**config.mk**
```make
export PLATFORM = asap7
export DESIGN_NAME = mem_bus_arbiter
export DESIGN_NICKNAME = d
export VERILOG_FILES = /design/src/rtl/core_defs_pkg.sv /design/src/rtl/arb_starve_counter.sv /design/src/rtl/mem_bus_arbiter.sv
export SDC_FILE = /design/constraint.sdc
export NUM_CORES = 1
export LEC_CHECK = 0
export ABC_AREA = 0
export BUFFER_PORTS_ARGS = -buffer_cell BUFx2_ASAP7_75t_R
export CAP_MARGIN = 0
export CORE_AREA = 2 2 18.1 19.9
export CORNER = BC
export CTS_BUF_LIST = BUFx16f_ASAP7_75t_R
export DETAILED_ROUTE_END_ITERATION = 12
export DIE_AREA = 0 0 20.1 21.9
export GPL_ROUTABILITY_DRIVEN = 0
export PLACE_DENSITY_LB_ADDON = 0.25
export RECOVER_POWER = 25
export SYNTH_ARGS = -nofsm -noshare
export SYNTH_HDL_FRONTEND = slang
export SYNTH_SLANG_ARGS = --single-unit
```
**constraint.sdc**
```tcl
# times in ps, capacitances in fF
create_clock -name clk -period 280 [get_ports clk]
set_input_delay 42 -clock clk [delete_from_list [all_inputs] [get_ports clk]]
set_output_delay 42 -clock clk [all_outputs]
set_load 1 [all_outputs]
```
**src/rtl/core_defs_pkg.sv**
```systemverilog
// Shared definitions for the core memory-port arbiter: bus widths,
// arbiter state encoding and the byte-enable selection helper.
package core_defs_pkg;

  localparam int XLEN = 64;
  localparam int BE_W = 8;

  // Arbiter states; the grant owner is implied by the BUSY flavour.
  typedef enum logic [1:0] {
    ARB_IDLE   = 2'b00,
    ARB_BUSY_I = 2'b01,
    ARB_BUSY_D = 2'b10
  } arb_state_e;

  localparam logic [BE_W-1:0] BE_ALL = 8'hFF;

  // Reads always drive every byte lane; writes use the requester's enables.
  function automatic logic [BE_W-1:0] bus_be_for(input logic rw, input logic [BE_W-1:0] be);
    logic [BE_W-1:0] res;
    if (rw) begin
      res = be;
    end else begin
      res = BE_ALL;
    end
    return res;
  endfunction

endpackage

```
**src/rtl/arb_starve_counter.sv**
```systemverilog
// Saturating 4-bit counter that records how many data grants fetch has
// been made to wait through. Clear has priority over increment.
module arb_starve_counter #(
  parameter int MAX = 4
) (
  input  logic clk,
  input  logic rst,
  input  logic inc_i,
  input  logic clr_i,
  output logic sat_o
);

  localparam logic [3:0] MAX_C = 4'(MAX);

  logic [3:0] cnt_q;
  logic [3:0] cnt_d;

  // Next count: clear, saturating increment, or hold.
  always_comb begin
    cnt_d = cnt_q;
    if (clr_i) begin
      cnt_d = 4'd0;
    end else if (inc_i && (cnt_q < MAX_C)) begin
      cnt_d = cnt_q + 4'd1;
    end else begin
      cnt_d = cnt_q;
    end
  end

  // Count register, cleared asynchronously by the active-low reset.
  always_ff @(posedge clk or negedge rst) begin
    if (!rst) begin
      cnt_q <= 4'd0;
    end else begin
      cnt_q <= cnt_d;
    end
  end

  assign sat_o = (cnt_q >= MAX_C);

endmodule

```
**src/rtl/mem_bus_arbiter.sv**
```systemverilog
// Shares the core memory port between instruction fetch and the MEM-stage
// data requester. Data has priority; once fetch has waited through
// STARVE_MAX data grants it is guaranteed the next grant. One transaction
// is outstanding at a time; ack and read data are routed to its owner.
module mem_bus_arbiter
  import core_defs_pkg::*;
#(
  parameter int STARVE_MAX = 4
) (
  input  logic            clk,
  input  logic            rst,
  input  logic            if_req_i,
  input  logic [63:0]     if_addr_i,
  output logic            if_ack_o,
  output logic [63:0]     if_rdata_o,
  input  logic            mem_valid_i,
  input  logic            mem_rw_i,
  input  logic [63:0]     mem_addr_i,
  input  logic [63:0]     mem_data_i,
  input  logic [7:0]      mem_data_byte_valid_i,
  output logic            mem_ack_o,
  output logic [63:0]     mem_rdata_o,
  output logic            bus_req_o,
  output logic            bus_rw_o,
  output logic [63:0]     bus_addr_o,
  output logic [63:0]     bus_wdata_o,
  output logic [7:0]      bus_be_o,
  input  logic            bus_ack_i,
  input  logic [63:0]     bus_rdata_i,
  output logic            stall_if_o,
  output logic            stall_mem_o
);

  arb_state_e            state_q, state_d;
  logic                  bus_req_q, bus_req_d;
  logic                  bus_rw_q, bus_rw_d;
  logic [XLEN-1:0]       bus_addr_q, bus_addr_d;
  logic [XLEN-1:0]       bus_wdata_q, bus_wdata_d;
  logic [BE_W-1:0]       bus_be_q, bus_be_d;

  logic                  starve_sat_s;
  logic                  cnt_inc_s;
  logic                  cnt_clr_s;
  logic                  take_d_s;
  logic                  if_ack_s;
  logic                  mem_ack_s;

  arb_starve_counter #(.MAX(STARVE_MAX)) u_starve (
    .clk   (clk),
    .rst   (rst),
    .inc_i (cnt_inc_s),
    .clr_i (cnt_clr_s),
    .sat_o (starve_sat_s)
  );

  // Data wins in IDLE unless fetch is waiting and the starvation limit is hit.
  assign take_d_s = mem_valid_i && (!starve_sat_s || !if_req_i);

  // Next-state, bus field capture and starvation counter control.
  always_comb begin
    state_d     = state_q;
    bus_req_d   = bus_req_q;
    bus_rw_d    = bus_rw_q;
    bus_addr_d  = bus_addr_q;
    bus_wdata_d = bus_wdata_q;
    bus_be_d    = bus_be_q;
    cnt_inc_s   = 1'b0;
    cnt_clr_s   = 1'b0;
    case (state_q)
      ARB_IDLE: begin
        if (take_d_s) begin
          state_d     = ARB_BUSY_D;
          bus_req_d   = 1'b1;
          bus_rw_d    = mem_rw_i;
          bus_addr_d  = mem_addr_i;
          bus_wdata_d = mem_data_i;
          bus_be_d    = bus_be_for(mem_rw_i, mem_data_byte_valid_i);
          cnt_inc_s   = if_req_i;
        end else if (if_req_i) begin
          state_d     = ARB_BUSY_I;
          bus_req_d   = 1'b1;
          bus_rw_d    = 1'b0;
          bus_addr_d  = if_addr_i;
          bus_wdata_d = {XLEN{1'b0}};
          bus_be_d    = BE_ALL;
          cnt_clr_s   = 1'b1;
        end else begin
          state_d     = ARB_IDLE;
        end
      end
      ARB_BUSY_I, ARB_BUSY_D: begin
        if (bus_ack_i) begin
          state_d   = ARB_IDLE;
          bus_req_d = 1'b0;
        end else begin
          state_d   = state_q;
        end
      end
      default: begin
        state_d   = ARB_IDLE;
        bus_req_d = 1'b0;
      end
    endcase
  end

  // State and registered bus fields, dropped asynchronously by reset.
  always_ff @(posedge clk or negedge rst) begin
    if (!rst) begin
      state_q     <= ARB_IDLE;
      bus_req_q   <= 1'b0;
      bus_rw_q    <= 1'b0;
      bus_addr_q  <= {XLEN{1'b0}};
      bus_wdata_q <= {XLEN{1'b0}};
      bus_be_q    <= {BE_W{1'b0}};
    end else begin
      state_q     <= state_d;
      bus_req_q   <= bus_req_d;
      bus_rw_q    <= bus_rw_d;
      bus_addr_q  <= bus_addr_d;
      bus_wdata_q <= bus_wdata_d;
      bus_be_q    <= bus_be_d;
    end
  end

  // Completion is routed to the owner in the same cycle as the slave ack.
  always_comb begin
    if_ack_s  = (state_q == ARB_BUSY_I) && bus_ack_i;
    mem_ack_s = (state_q == ARB_BUSY_D) && bus_ack_i;
  end

  assign if_ack_o    = if_ack_s;
  assign mem_ack_o   = mem_ack_s;
  assign if_rdata_o  = if_ack_s  ? bus_rdata_i : {XLEN{1'b0}};
  assign mem_rdata_o = mem_ack_s ? bus_rdata_i : {XLEN{1'b0}};
  assign stall_if_o  = if_req_i && !if_ack_s;
  assign stall_mem_o = mem_valid_i && !mem_ack_s;

  assign bus_req_o   = bus_req_q;
  assign bus_rw_o    = bus_rw_q;
  assign bus_addr_o  = bus_addr_q;
  assign bus_wdata_o = bus_wdata_q;
  assign bus_be_o    = bus_be_q;

endmodule

```
Yosys cells after proc, flatten, opt, wreduce, memory -nomap -nowiden:

Cells that the tools add are included.

* output and inout port bits: 270
* register bits: 144
* memory bits (read-only): 0
* logic and storage cells: 57
* bits in writable memories: 0
* memories kept: 0
* latch bits: 0

* multiplexer cells: 26
* multipliers: 0
* $add $sub $neg: 1
* eq/ne operators: 4
* divide/modulo/power cells: 0
* magnitude comparators: 2
* shift operators: 0
* reductions and logical operators: 17
* bitwise operators: 0

Operators by type and width (number)
* two-way mux 64 bit: 6
* two-way mux 8 bit: 3
* two-way mux 1 bit: 11
* two-way mux 4 bit: 2
* logical AND 1 bit: 6
* adder 4 x 1 -> 4 bit (second input constant): 1
* greater-or-equal comparator 4 x 3 -> 1 bit (second input constant): 1
* logical NOT 1 bit: 4
* less-than comparator 4 x 3 -> 1 bit (second input constant): 1
* two-way mux 2 bit: 2
* case mux 2 bit (2 select lines): 1
* AND reduction 2 bit: 2
* nonzero test 2 bit: 2
* inequality test 3 bit (second input constant): 1
* equality test 2 x 1 -> 1 bit (second input constant): 1
* equality test 2 bit (second input constant): 1
* logical NOT 2 bit: 1
* inequality test 2 bit (second input constant): 1
* case mux 1 bit (2 select lines): 1
* OR reduction 2 bit: 1
* logical OR 1 bit: 1

Longest topological paths before layout:

Gate-level depths: netlist of run 1.

* word-level depth: 9
* mapped depth: 6
* depth with buffers taken out: 4

By module:

From an unflattened synthesis of run 1, not the netlist that was laid out.

* cells, all modules: 862
* area total of the unflattened synthesis: 121.306 µm²

Modules (own cells, without submodules)
* mem_bus_arbiter: area each 118.404 µm², instances 1, cells an instance 842
* arb_starve_counter: area each 2.901 µm², instances 1, cells an instance 20

Least setup slack after synthesis of run 1:

Ideal clock, no wire load.

* path kind: register -> output
* start point: register state_q[0]
* end point: output port if_rdata_o[15]
* buffers on the path: 2
* path slack: 81.7 ps
* data arrival time: 156.3 ps
* cell stages (with the launch flop): 6
* cells stage by stage: DFFASRHQNx1 > INVx1 > AND3x1 > BUFx2 > BUFx2 > AND2x2

* word-level cells in the longest chain between the ends: 3

RTL lines
* start, declared: line mem_bus_arbiter.sv:34 `arb_state_e state_q, state_d;`
* start signal, assigned: line mem_bus_arbiter.sv:116 `state_q <= state_d;`
* equality test 2 x 1 -> 1 bit: line mem_bus_arbiter.sv:127 `if_ack_s = (state_q == ARB_BUSY_I) && bus_ack_i;`
* logical AND 1 bit: line mem_bus_arbiter.sv:127
* two-way mux 64 bit: line mem_bus_arbiter.sv:133 `assign if_rdata_o = if_ack_s ? bus_rdata_i : {XLEN{1'b0}};`
* end, declared: line mem_bus_arbiter.sv:15 `output logic [63:0] if_rdata_o,`

No other way between the ends.

Worst setup path after layout of run 1:

* start point: register state_q[1]
* end point: output port mem_rdata_o[50]

* word-level cells in the longest chain between the ends: 3

RTL lines
* equality test 2 bit: line mem_bus_arbiter.sv:128 `mem_ack_s = (state_q == ARB_BUSY_D) && bus_ack_i;`
* logical AND 1 bit: line mem_bus_arbiter.sv:128
* two-way mux 64 bit: line mem_bus_arbiter.sv:134 `assign mem_rdata_o = mem_ack_s ? bus_rdata_i : {XLEN{1'b0}};`
* end, declared: line mem_bus_arbiter.sv:22 `output logic [63:0] mem_rdata_o,`

No other way between the ends.

==> results by stage, run 1 <==
Route:
- The count of routing violations after the opening detailed-route iteration is 302.
- The number of optimization iterations in the first detailed-route pass is 4.
- Across all layers, the routed design uses 10590 vias.
- For this block, the routed nets add up to 4286 µm of wire.
- The routed via count divided by cell count is 6.419.
- The routed wire length per instance is 2.598 µm.
- The number of DRC violations after detailed routing is 0.
- The number of routed nets with antenna violations is 0.

Cells and area:
- After the last flow step, the layout net total stands at 1777.
- The layout overhead on the synthesized area is 47.14%.
- The library cell used most frequently in the layout, excluding fill and tap cells, is BUFx2_ASAP7_75t_R.
- The repair_antennas step left the layout with diodes totalling 0.
- Leaving out fill and tap cells, the most frequent cells in the layout are BUFx2_ASAP7_75t_R, INVx1_ASAP7_75t_R, DFFASRHQNx1_ASAP7_75t_R, TIEHIx1_ASAP7_75t_R, OR3x1_ASAP7_75t_R.
- The share of post-route cells with drive strength above 1 is 0.5243.
- The final-layout fill cell count is 1622.

Worst setup path:
- The worst setup path is launched from a flop.
- The number of cells traversed by the worst register-to-register path is 5.
- STA classifies the critical path endpoint as a primary output.
- The data required time of the worst path is 238 ps.
- The data arrival at the endpoint of the critical path is 224 ps.
- In this run the critical register-to-register path is captured at bus_addr_o[48]$_DFFE_PN0P_.
- The critical-path maximum fanout is 53.
- The critical path is of the reg2out type.
- The reg-to-reg critical path startpoint is state_q[0]$_DFFE_PN0P_.
- In this run the register-to-register setup slack is 53 ps.

Pwr:
- In this run the power density over the cells is 27520 nW/µm².
- The leakage dissipation is 90.23 nW.
- The power after layout is 4.539 mW.
- The worst-case IR drop observed on VDD is 8623 µV.

Job:
- Max-cap violations in this run came to 0.

Timing:
- On the final layout, the worst clock skew is 4.042 ps.
- Setup violations remaining at the end of the flow were counted as 0.
- Setup repair after global routing left no endpoint under its margin.
- The share of the clock period used by the worst path is 0.9499.
- The final number of hold-violating endpoints came to 0.
- The slew of the pin with the lowest slew margin is 161.0 ps.
- The shortest clock period the worst path allows after layout is 266.0 ps.
- The final total negative setup slack is 0 ps.
- The maximum clock frequency is 3760 MHz.
- The max-slew headroom at the worst pin is 0.4968.
- The final count of pins violating max slew was 0.

Global routing:
- Entering global routing, the biggest net connects 75 pins.
- Summed over all layers, the global routing overflow is 0.
- The first global-routing pass estimated 6076 µm of wire.
- The via count of the first global-routing pass is 9584.
- The overall fraction of global-route tracks in use is 0.1120.

CTS:
- The root buffer cell is BUFx16f_ASAP7_75t_R.
- The clock tree synthesis step divided the H-tree into 4 levels.
- Clock tree synthesis found a total of 144 sinks.
- The clock passes through at most 2 buffers.
- The number of cells upsized or downsized after cts is 0.
- The later pin in the worst-skew pair is clocked with a latency of 46 ps.
- The number of CTS-inserted buffers is 17.
- The CTS clock-pin slew for the worst setup and hold paths is 10 ps.
- TritonCTS built the clock tree.

Floorplanning:
- In this run the standard cell core region covers 281.5 µm².
- The vertical die dimension is 21.90 µm.
- The die is 20.10 µm wide.
- The area of the die is 440.2 µm².
- The number of top-level pins is 540.
- The initialized floorplan defines 65 standard-cell rows.
- For this configuration, the core starts out at a cell density of 0.3982.

Synthesis:
- In this run, synthesis produced a sequential element count of 144.
- The share of synthesized area in the top cell type comes to 0.4871.
- Sorting the synthesized cells by area gives the leading types as DFFASRHQNx1_ASAP7_75t_R, OR3x1_ASAP7_75t_R, AND2x2_ASAP7_75t_R.
- The number of distinct standard cells referenced by the synthesized netlist is 21.
- For this run, the number of Yosys warnings is 1.
- The sequential cell area fraction in the yosys report is 0.4871.
- The mean post-synth cell area is 0.1308 µm².
- The synthesized design spends more area on one cell type than any other, namely DFFASRHQNx1_ASAP7_75t_R.
- The count of mapped cells out of synthesis is 857.
- The netlist area before placement is 112.1 µm².

Min path:
- Along the worst hold path, the cell count comes to 3.
- The startpoint identified for the worst hold timing path is mem_data_i[50].
- The type of the most critical hold path is in2reg.
- For hold timing, the worst endpoint is bus_wdata_o[50]$_DFFE_PN0P_.

Placed design:
- The total half-perimeter wirelength after legalization and detailed placement is 3520 µm.
- The number of buffers added on ports is 539.

Status:
- The run finished with clean final reports.
## flip-flops by register name, summed over array words and instances, names as in the netlist
name / flops
state_q: 2
bus_addr_o: 64
bus_be_o: 8
bus_rw_o: 1
bus_wdata_o: 64
u_starve.cnt_q: 4
bus_req_o: 1
## repair_timing
action                                 in CTS  in global routing
endpoints found under the hold margin       0                  4
setup buffers                               0                  0
hold buffers                                0                  1
## power breakdown
part | total [mW] | switching (mW) | internal (mW) | leakage [nW]
Sequential | 1.42 | 0.120 | 1.30 | 16.7
Clock | 0.933 | 0.358 | 0.574 | 6.18
Combinational | 2.18 | 1.08 | 1.10 | 67.3
## layout make-up
| cell class | instances | area (µm²) | share of cell area |
|---|---|---|---|
| sequential | 144 | 54.59 | 0.3310 |
| tie | 144 | 6.299 | 0.03819 |
| inverter | 145 | 6.342 | 0.03846 |
| clock buffer | 17 | 5.453 | 0.03307 |
| clock inverter | 15 | 1.006 | 0.006100 |
| timing repair buffer | 562 | 41.89 | 0.2540 |
| multi-input combinational | 493 | 45.55 | 0.2762 |
| tap | 130 | 3.791 | 0.02299 |
## Yosys cell counts
master	instances
AND2x2_ASAP7_75t_R	128
AND2x4_ASAP7_75t_R	1
AND3x1_ASAP7_75t_R	70
AND4x1_ASAP7_75t_R	1
AO21x1_ASAP7_75t_R	69
AOI21x1_ASAP7_75t_R	1
AOI22x1_ASAP7_75t_R	1
BUFx2_ASAP7_75t_R	67
BUFx3_ASAP7_75t_R	6
BUFx6f_ASAP7_75t_R	1
DFFASRHQNx1_ASAP7_75t_R	144
INVx1_ASAP7_75t_R	145
MAJx2_ASAP7_75t_R	1
NAND2x1_ASAP7_75t_R	3
NOR2x1_ASAP7_75t_R	4
OA211x2_ASAP7_75t_R	65
OA21x2_ASAP7_75t_R	10
OAI21x1_ASAP7_75t_R	2
OR3x1_ASAP7_75t_R	129
OR4x1_ASAP7_75t_R	8
TIEHIx1_ASAP7_75t_R	1
## cells by family after synthesis
logic type	after synthesis	synth area share
and+or+nand+nor	344	0.2702
buffers and inverters	219	0.1062
AOI/OAI and AO/OA	148	0.1350
DFF	144	0.4871
adders and majority gates	1	0.001171
other	1	0.0003903
## how the worst max path moves through the flow
stage / slack, ps / start / to / depth (start not counted)
6_report: 14 / state_q[1]$_DFFE_PN0P_ / mem_rdata_o[50] / 5
5_1_grt: 5 / state_q[1]$_DFFE_PN0P_ / mem_rdata_o[51] / 5
4_1_cts: 16 / state_q[1]$_DFFE_PN0P_ / mem_rdata_o[51] / 5
3_5_place_dp: 66 / state_q[0]$_DFFE_PN0P_ / bus_addr_o[7]$_DFFE_PN0P_ / 5
3_3_place_gp: 66 / state_q[0]$_DFFE_PN0P_ / bus_addr_o[15]$_DFFE_PN0P_ / 5
2_1_floorplan: 82 / state_q[0]$_DFFE_PN0P_ / if_rdata_o[15] / 5
## per-layer routing
layer	routed length (µm)	vias up	GRT usage
M1	-	3950	-
M2	1251	5422	0.1959
M3	1781	921	0.1968
M4	777	294	0.09254
M5	471	2	0.07479
M6	0	2	0.0001387
M7	4	-	0.001020
## worst max-delay path: stages (launching register included)
cell and delay (ps):
DFFASRHQNx1_ASAP7_75t_R 53, INVx1_ASAP7_75t_R 21, AND3x1_ASAP7_75t_R 26, BUFx6f_ASAP7_75t_R 26
AND2x2_ASAP7_75t_R 24, BUFx2_ASAP7_75t_R 14
## stage by stage
stage	instance area, µm²	hold slack [ps]	setup WS [ps]	std cells	util
global placement	158.6	38.33	65.84	1617	0.5633
floorplan	118.3	25.10	81.71	1000	-
detailed placement	158.6	38.63	65.60	1617	0.5633
global route	164.9	11.93	5.407	1650	0.5859
CTS	165.0	2.395	16.47	1649	0.5863
finish	164.9	14.73	14.02	1650	0.5859
No activity file was read; power rests on OpenSTA's default activity.
==> run 2: changes to the inputs <==
CORE_AREA = 2 2 16.6 18.2   (was 2 2 18.1 19.9)
DIE_AREA = 0 0 18.6 20.2   (was 0 0 20.1 21.9)
SETUP_SLACK_MARGIN = 20.0   (was not set)
==> run 2 against run 1 <==
  * Count of clock-buffer cells in the layout unchanged
  * Critical path type unchanged
  * Sequential power about the same
  * Largest cell class unchanged
  * Cell area up 1.0%
==> results by stage, run 2 (synthesis gave the netlist of run 1 again) <==
Worst setup path:
- Data on the critical path arrives at its endpoint at 208 ps.
- The data required time of the worst path is 238 ps.
- The worst setup path is launched from a flop.
- The critical-path maximum fanout is 41.
- The setup path with the least slack is of type reg2out.
- The worst setup path is captured at a primary output.

Pwr:
- The net switching power figure is 1.625 mW.
- The leakage dissipation is 90.94 nW.
- The share of total power dissipated in sequential elements is 0.307.
- The maximum vdd drop is 8556 µV.
- The net switching fraction of the power is 0.3519.
- The power share of the combinational group is 0.476.
- The design internal power is 2.992 mW.
- The share of total power in the clock network is 0.217.
- Power spread over the standard cell area amounts to 27720 nW/µm².

Cells and area:
- The share of post-route cells with drive strength above 1 is 0.5266.
- Relative to the synthesized area, the layout overhead comes to 48.63%.
- For this run, the share of the core covered by cells in the final layout is 0.7199.
- In the final design database the tool counted 1780 nets.
- Summing all non-filler instances in the final layout gives an area of 166.6 µm².
- The number of antenna diodes in the final layout is 0.
- Once layout is complete, the cells apart from fillers number 1641.
- The library cell used most frequently in the layout, excluding fill and tap cells, is BUFx2_ASAP7_75t_R.
- The library cells used most frequently in the layout, excluding fill and tap cells, are BUFx2_ASAP7_75t_R, INVx1_ASAP7_75t_R, DFFASRHQNx1_ASAP7_75t_R, TIEHIx1_ASAP7_75t_R, OR3x1_ASAP7_75t_R.

Global routing:
- Entering global routing, the biggest net connects 74 pins.
- The M2 capacity usage during global routing is 0.2369.
- The via count of the first global-routing pass is 9968.
- Global routing finished with a remaining overflow of 0.
- The most crowded layer after global routing is M3.
- In the global route stage, M4 resource usage came out at 0.1037.
- For this run, global-route usage on M3 was measured as 0.2587.
- The first global-routing pass estimated 6343 µm of wire.
- The overall fraction of global-route tracks in use is 0.1379.

CTS:
- The CTS clock-pin slew for the worst setup and hold paths is 11 ps.
- In this run the deepest clock path goes through 2 buffers.
- The number of CTS-inserted buffers is 17.
- The later pin in the worst-skew pair is clocked with a latency of 46 ps.
- In this run the number of H-tree levels came out at 4.
- In this run, post-CTS hold repair placed 0 buffers.
- TritonCTS built the clock tree.
- Clock tree synthesis found a total of 144 sinks.
- The tree is rooted in a BUFx16f_ASAP7_75t_R.

Timing:
- The final total negative setup slack is 0 ps.
- The final number of hold-violating endpoints is 0.
- The slew of the pin with the lowest slew margin is 178.7 ps.
- The tightest hold path in the finished design has a slack of 15.18 ps.
- The shortest clock period the worst path allows after layout is 249.7 ps.
- Setup violations remaining at the end of the flow were counted as 0.
- The final count of pins violating max slew is 0.
- The share of the clock period used by the worst path is 0.8919.
- Across the routed clock network, the largest skew measured is 4.636 ps.
- In this run the tightest slew margin relative to its limit is 0.4416.
- Setup repair after global routing left no endpoint under its margin.
- Static timing analysis puts the maximum clock frequency at 4004 MHz.

Route:
- The number of optimization iterations in the first detailed-route pass is 4.
- After detailed routing, the average wire length per cell comes to 2.739 µm.
- The number of DRC violations after detailed routing is 0.
- The final wirelength is 4494 µm.
- The number of routed nets with antenna violations is 0.
- The count of routing violations after the opening detailed-route iteration is 336.
- In the routed layout, each cell is associated on average with a via count of 6.564.
- The routed layout has 10770 vias.

Floorplanning:
- The die is 18.60 µm wide.
- The die covers 375.7 µm².
- The vertical die dimension is 20.20 µm.
- The number of top-level pins is 540.
- The initial utilization of the core area, before any placement, comes to 0.4843.
- The placeable core region is 231.4 µm².
- The floorplan has 59 rows.

Placed design:
- The number of buffers added on ports is 539.
- The placement-stage cell area is 158.3 µm².
- The wire-length estimate of the detail-placed layout is 3721 µm.
- In this run, placement finished with an instance count of 1607.

Min path:
- The tightest min-delay check is of the in2reg type.

Job:
- The number of max-capacitance violations reported is 0.

Status:
- The flow ran to the end, and the final reports show no timing, DRC or antenna violations.
[run 2: final cells by class]
cell class              instances  area, µm²
well taps                     118      3.441
inverters                     145      6.342
clock inverters                15      2.770
tie cells                     144      6.299
flip-flops and latches        144      54.59
multi-input cells             493      45.56
fillers                      1313      64.82
repair buffers                565      42.12
clock buffers                  17      5.453
[run 2: repair_timing]
action                                  CTS  global route
setup buffers                             2             0
endpoints found under the setup margin   98             0
gates resized for setup                   1             0
[run 2: per-stage QoR]
step                worst slack [ps]  total power [mW]
detailed placement             61.55             3.626
global placement               65.31             3.607
finish                         30.27             4.617
global route                   22.43             4.769
CTS                            31.76             4.636
floorplan                      81.71             2.854
[run 2: power groups by stage]
stage | clock network [mW] | registers, mW | logic, mW
finish | 1.00 | 1.42 | 2.20
global route | 1.03 | 1.43 | 2.30
CTS | 1.01 | 1.42 | 2.21
detailed placement | 0 | 1.44 | 2.19
global placement | 0 | 1.43 | 2.18
floorplan | 0 | 1.42 | 1.43
[run 2: critical path, cell delays in order (launching register included)]
cell,delay (ps)
DFFASRHQNx1_ASAP7_75t_R,42
INVx1_ASAP7_75t_R,17
AND3x2_ASAP7_75t_R,33
BUFx6f_ASAP7_75t_R,23
AND2x2_ASAP7_75t_R,22
BUFx2_ASAP7_75t_R,13
[run 2: final timing paths]
check,slack [ps],endpoint,depth (start not counted),from
worst min-delay path,15,bus_wdata_o[46]$_DFFE_PN0P_,3,mem_data_i[46]
worst max register to register,49,bus_addr_o[11]$_DFFE_PN0P_,6,state_q[0]$_DFFE_PN0P_
max in group asynchronous,136,bus_addr_o[60]$_DFFE_PN0P_,2,rst
worst min register to register,38,bus_req_o$_DFFE_PN0P_,1,bus_req_o$_DFFE_PN0P_
worst max-delay path,30,mem_rdata_o[59],5,state_q[1]$_DFFE_PN0P_
min in group asynchronous,26,bus_wdata_o[24]$_DFFE_PN0P_,1,rst
[run 2: per-layer routing]
metal  share of wire  routed length, µm  vias up
M7                 0                  0        -
M6                 0                  0        4
M4              0.18                820      303
M1                 -                  -     3956
M2              0.27               1206     5437
M3              0.44               1963     1068
M5              0.11                503        4
==> run 3: changes to the inputs <==
CAP_MARGIN = 20   (was 0)
CORE_AREA = 1.2 1.2 17.4 17.6   (was 2 2 16.6 18.2)
DIE_AREA = 0 0 18.6 18.8   (was 0 0 18.6 20.2)
==> run 3 against run 2 <==
  * Combinational power about the same
  * Critical path depth unchanged
  * Via count down 1.1%
  * Die area down 6.9%
  * Clock skew down 0.86 ps
  * Critical path type unchanged
==> results by stage, run 3 (synthesis gave the netlist of run 1 again) <==
Placed design:
- The total half-perimeter wirelength after legalization and detailed placement is 3124 µm.
- In this run the tool buffered the top-level ports with 539 buffer cells.
- The number of placed instances, taps included, is 1607.
- The placement-stage cell area is 158.3 µm².

Worst setup path:
- The worst setup path is of the reg2out kind.
- The startpoint kind of the worst setup timing path is a flop.
- The data required time of the worst path is 238 ps.
- Along the worst path, the maximum fanout reaches 66.
- The endpoint type of the worst setup path is a primary output.
- The delay of the slowest critical-path stage is 47 ps.
- On the critical path, the stage with the largest delay is an instance of DFFASRHQNx1_ASAP7_75t_R.
- In this run the critical register-to-register path is launched from state_q[0]$_DFFE_PN0P_.
- Setup slack on the worst reg-to-reg path comes out at 56 ps.
- The worst flop-to-flop path endpoint is bus_wdata_o[45]$_DFFE_PN0P_.
- The most critical setup path has its startpoint at state_q[0]$_DFFE_PN0P_.
- The worst register-to-register path has a depth of 6.
- The critical path goes through INVx1 > AND3x1 > BUFx6f > AND2x2 > BUFx2.
- The data arrival at the endpoint of the critical path is 207 ps.

Route:
- The overall via count from detail_route is 10660.
- The final wirelength is 3920 µm.
- The routed via count divided by cell count is 6.498.
- Wire segments on M4 add up to 552 µm in the final route.
- The detail route stage leaves a number of antenna-violating nets equal to 0.
- The total routed wire length on the M2 layer is 1165 µm.
- The routed wire length per instance is 2.390 µm.
- The M3 routed wirelength is 1755 µm.
- The number of DRC violations after detailed routing is 0.
- After the first detailed-routing iteration, the DRC count stood at 274.
- For this run, the detailed router's first-pass iteration total came to 4.

Cells and area:
- After routing the design area is 164.9 µm².
- In the final layout, the share of cells above drive strength 1 is 0.5250.
- In the layout the commonest cells are BUFx2_ASAP7_75t_R, INVx1_ASAP7_75t_R, DFFASRHQNx1_ASAP7_75t_R, TIEHIx1_ASAP7_75t_R, OR3x1_ASAP7_75t_R.
- The net total in the final layout is 1778.
- The layout overhead on the synthesized area is 47.16%.
- For this run, the share of the core covered by cells in the final layout is 0.6305.
- The leading cell type in the layout, fill and taps excluded is BUFx2_ASAP7_75t_R.
- The finished layout holds 1640 standard cells, fillers aside.
- The count of antenna diodes in the layout is 0.

CTS:
- The TritonCTS clock tree is done.
- The number of CTS-inserted buffers is 17.
- After clock tree synthesis, the flow added hold-fix buffers numbering 0.
- The tree built by TritonCTS fans out to 144 sinks.
- The worst-case clock buffer depth is 2.
- Clock latency on the worst-skew pair, taken at its later pin, is 46 ps.
- The maximum level of the CTS H-tree is 4.
- The cell sitting at the root of the clock tree is a BUFx16f_ASAP7_75t_R.
- The CTS clock-pin slew for the worst setup and hold paths is 11 ps.

Pwr:
- The maximum vdd drop is 9542 µV.
- For this design the ratio of total power to cell area is 27580 nW/µm².
- The leakage dissipation is 90.49 nW.

Timing:
- The clock tree skew after final layout is 3.776 ps.
- Across all hold checks on the routed design, the worst slack comes to 15.54 ps.
- The final count of pins violating max slew came to 0.
- Setup repair after global routing left no endpoint under its margin.
- The number of endpoints failing setup at the final stage is 0.
- The final number of hold-violating endpoints is 0.
- Timing would allow up to 4016 MHz.
- The shortest clock period the worst path allows after layout is 249.0 ps.
- In this run the tightest slew margin relative to its limit is 0.3203.
- For the pin with the worst max-slew slack, the measured transition is 217.5 ps.
- Of the available clock period, the critical path in the final layout requires 0.8892.
- After routing, the total negative slack on setup checks comes to 0 ps.

Global routing:
- The total global routing overflow is 0.
- The maximum number of pins on one net before global-route repair is 68.
- The global-route wire length before repair is 5650 µm.
- The overall fraction of global-route tracks in use is 0.1294.
- The via count of the first global-routing pass is 9972.

Floorplanning:
- The initialized floorplan defines 60 standard-cell rows.
- From bottom edge to top edge, the die measures 18.80 µm.
- The number of top-level pins is 540.
- The die covers 349.7 µm².
- For this configuration, the core starts out at a cell density of 0.4285.
- The width of the die is 18.60 µm.
- The placeable core region is 261.6 µm².

Min path:
- In this run the worst hold path is classified as in2reg.
- Counting instances, the worst hold path has a depth of 3.
- The path with the worst hold slack has its endpoint at bus_wdata_o[53]$_DFFE_PN0P_.
- In this run the most critical hold path is launched from mem_data_i[53].

Status:
- The flow ran to the end, and the final reports show no timing, DRC or antenna violations.

Job:
- The number of max-capacitance violations reported is 0.
## run 3: cell count changes in the layout (fill, tap and decap cells not counted), moves of 2 or more
cell,before,now
CKINVDCx5p33_ASAP7_75t_R,4,0
INVx3_ASAP7_75t_R,0,4
CKINVDCx6p67_ASAP7_75t_R,2,0
BUFx3_ASAP7_75t_R,9,7
## run 3: power breakdown
group	internal [mW]	switching [mW]	total, mW
Sequential	1.30	0.114	1.42
Clock	0.580	0.377	0.957
Combinational	1.10	1.08	2.17
## run 3: worst max-delay path by stage
stage | end | slack, ps
after floorplan | if_rdata_o[15] | 82
after global placement | mem_rdata_o[49] | 67
after detailed placement | if_rdata_o[52] | 68
after CTS | if_rdata_o[52] | 33
after global routing | mem_rdata_o[53] | 23
final | if_rdata_o[54] | 31
## run 3: stage by stage
stage / setup WS (ps) / power, mW
after global routing: 23.49 / 4.701
after global placement: 67.23 / 3.591
final: 31.01 / 4.548
after floorplan: 81.71 / 2.854
after CTS: 32.60 / 4.567
after detailed placement: 67.72 / 3.600
## run 3: timing repair
action / CTS / global route
gates resized for setup: 1 / 0
setup buffers: 2 / 0
endpoints found under the setup margin: 59 / 0
## run 3: worst max-delay path, delay by kind of cell, from the launching register on
family	cells	cell delay (ps)
and+or+nand+nor	2	46
DFF	1	47
buffers and inverters	3	57
## run 3: layer usage
metal / part of all wire / GRT usage
M7: 0 / 0
M2: 0.30 / 0.2426
M5: 0.11 / 0.08062
M3: 0.45 / 0.2513
M4: 0.14 / 0.06883
M6: 0 / 0
## run 3: cell type report
type	count	area, µm²
multi-input cells	493	45.56
repair buffers	563	42.05
tie cells	144	6.299
well taps	120	3.499
inverters	145	6.342
clock inverters	14	1.137
clock buffers	17	5.453
fillers	1470	96.64
flip-flops and latches	144	54.59
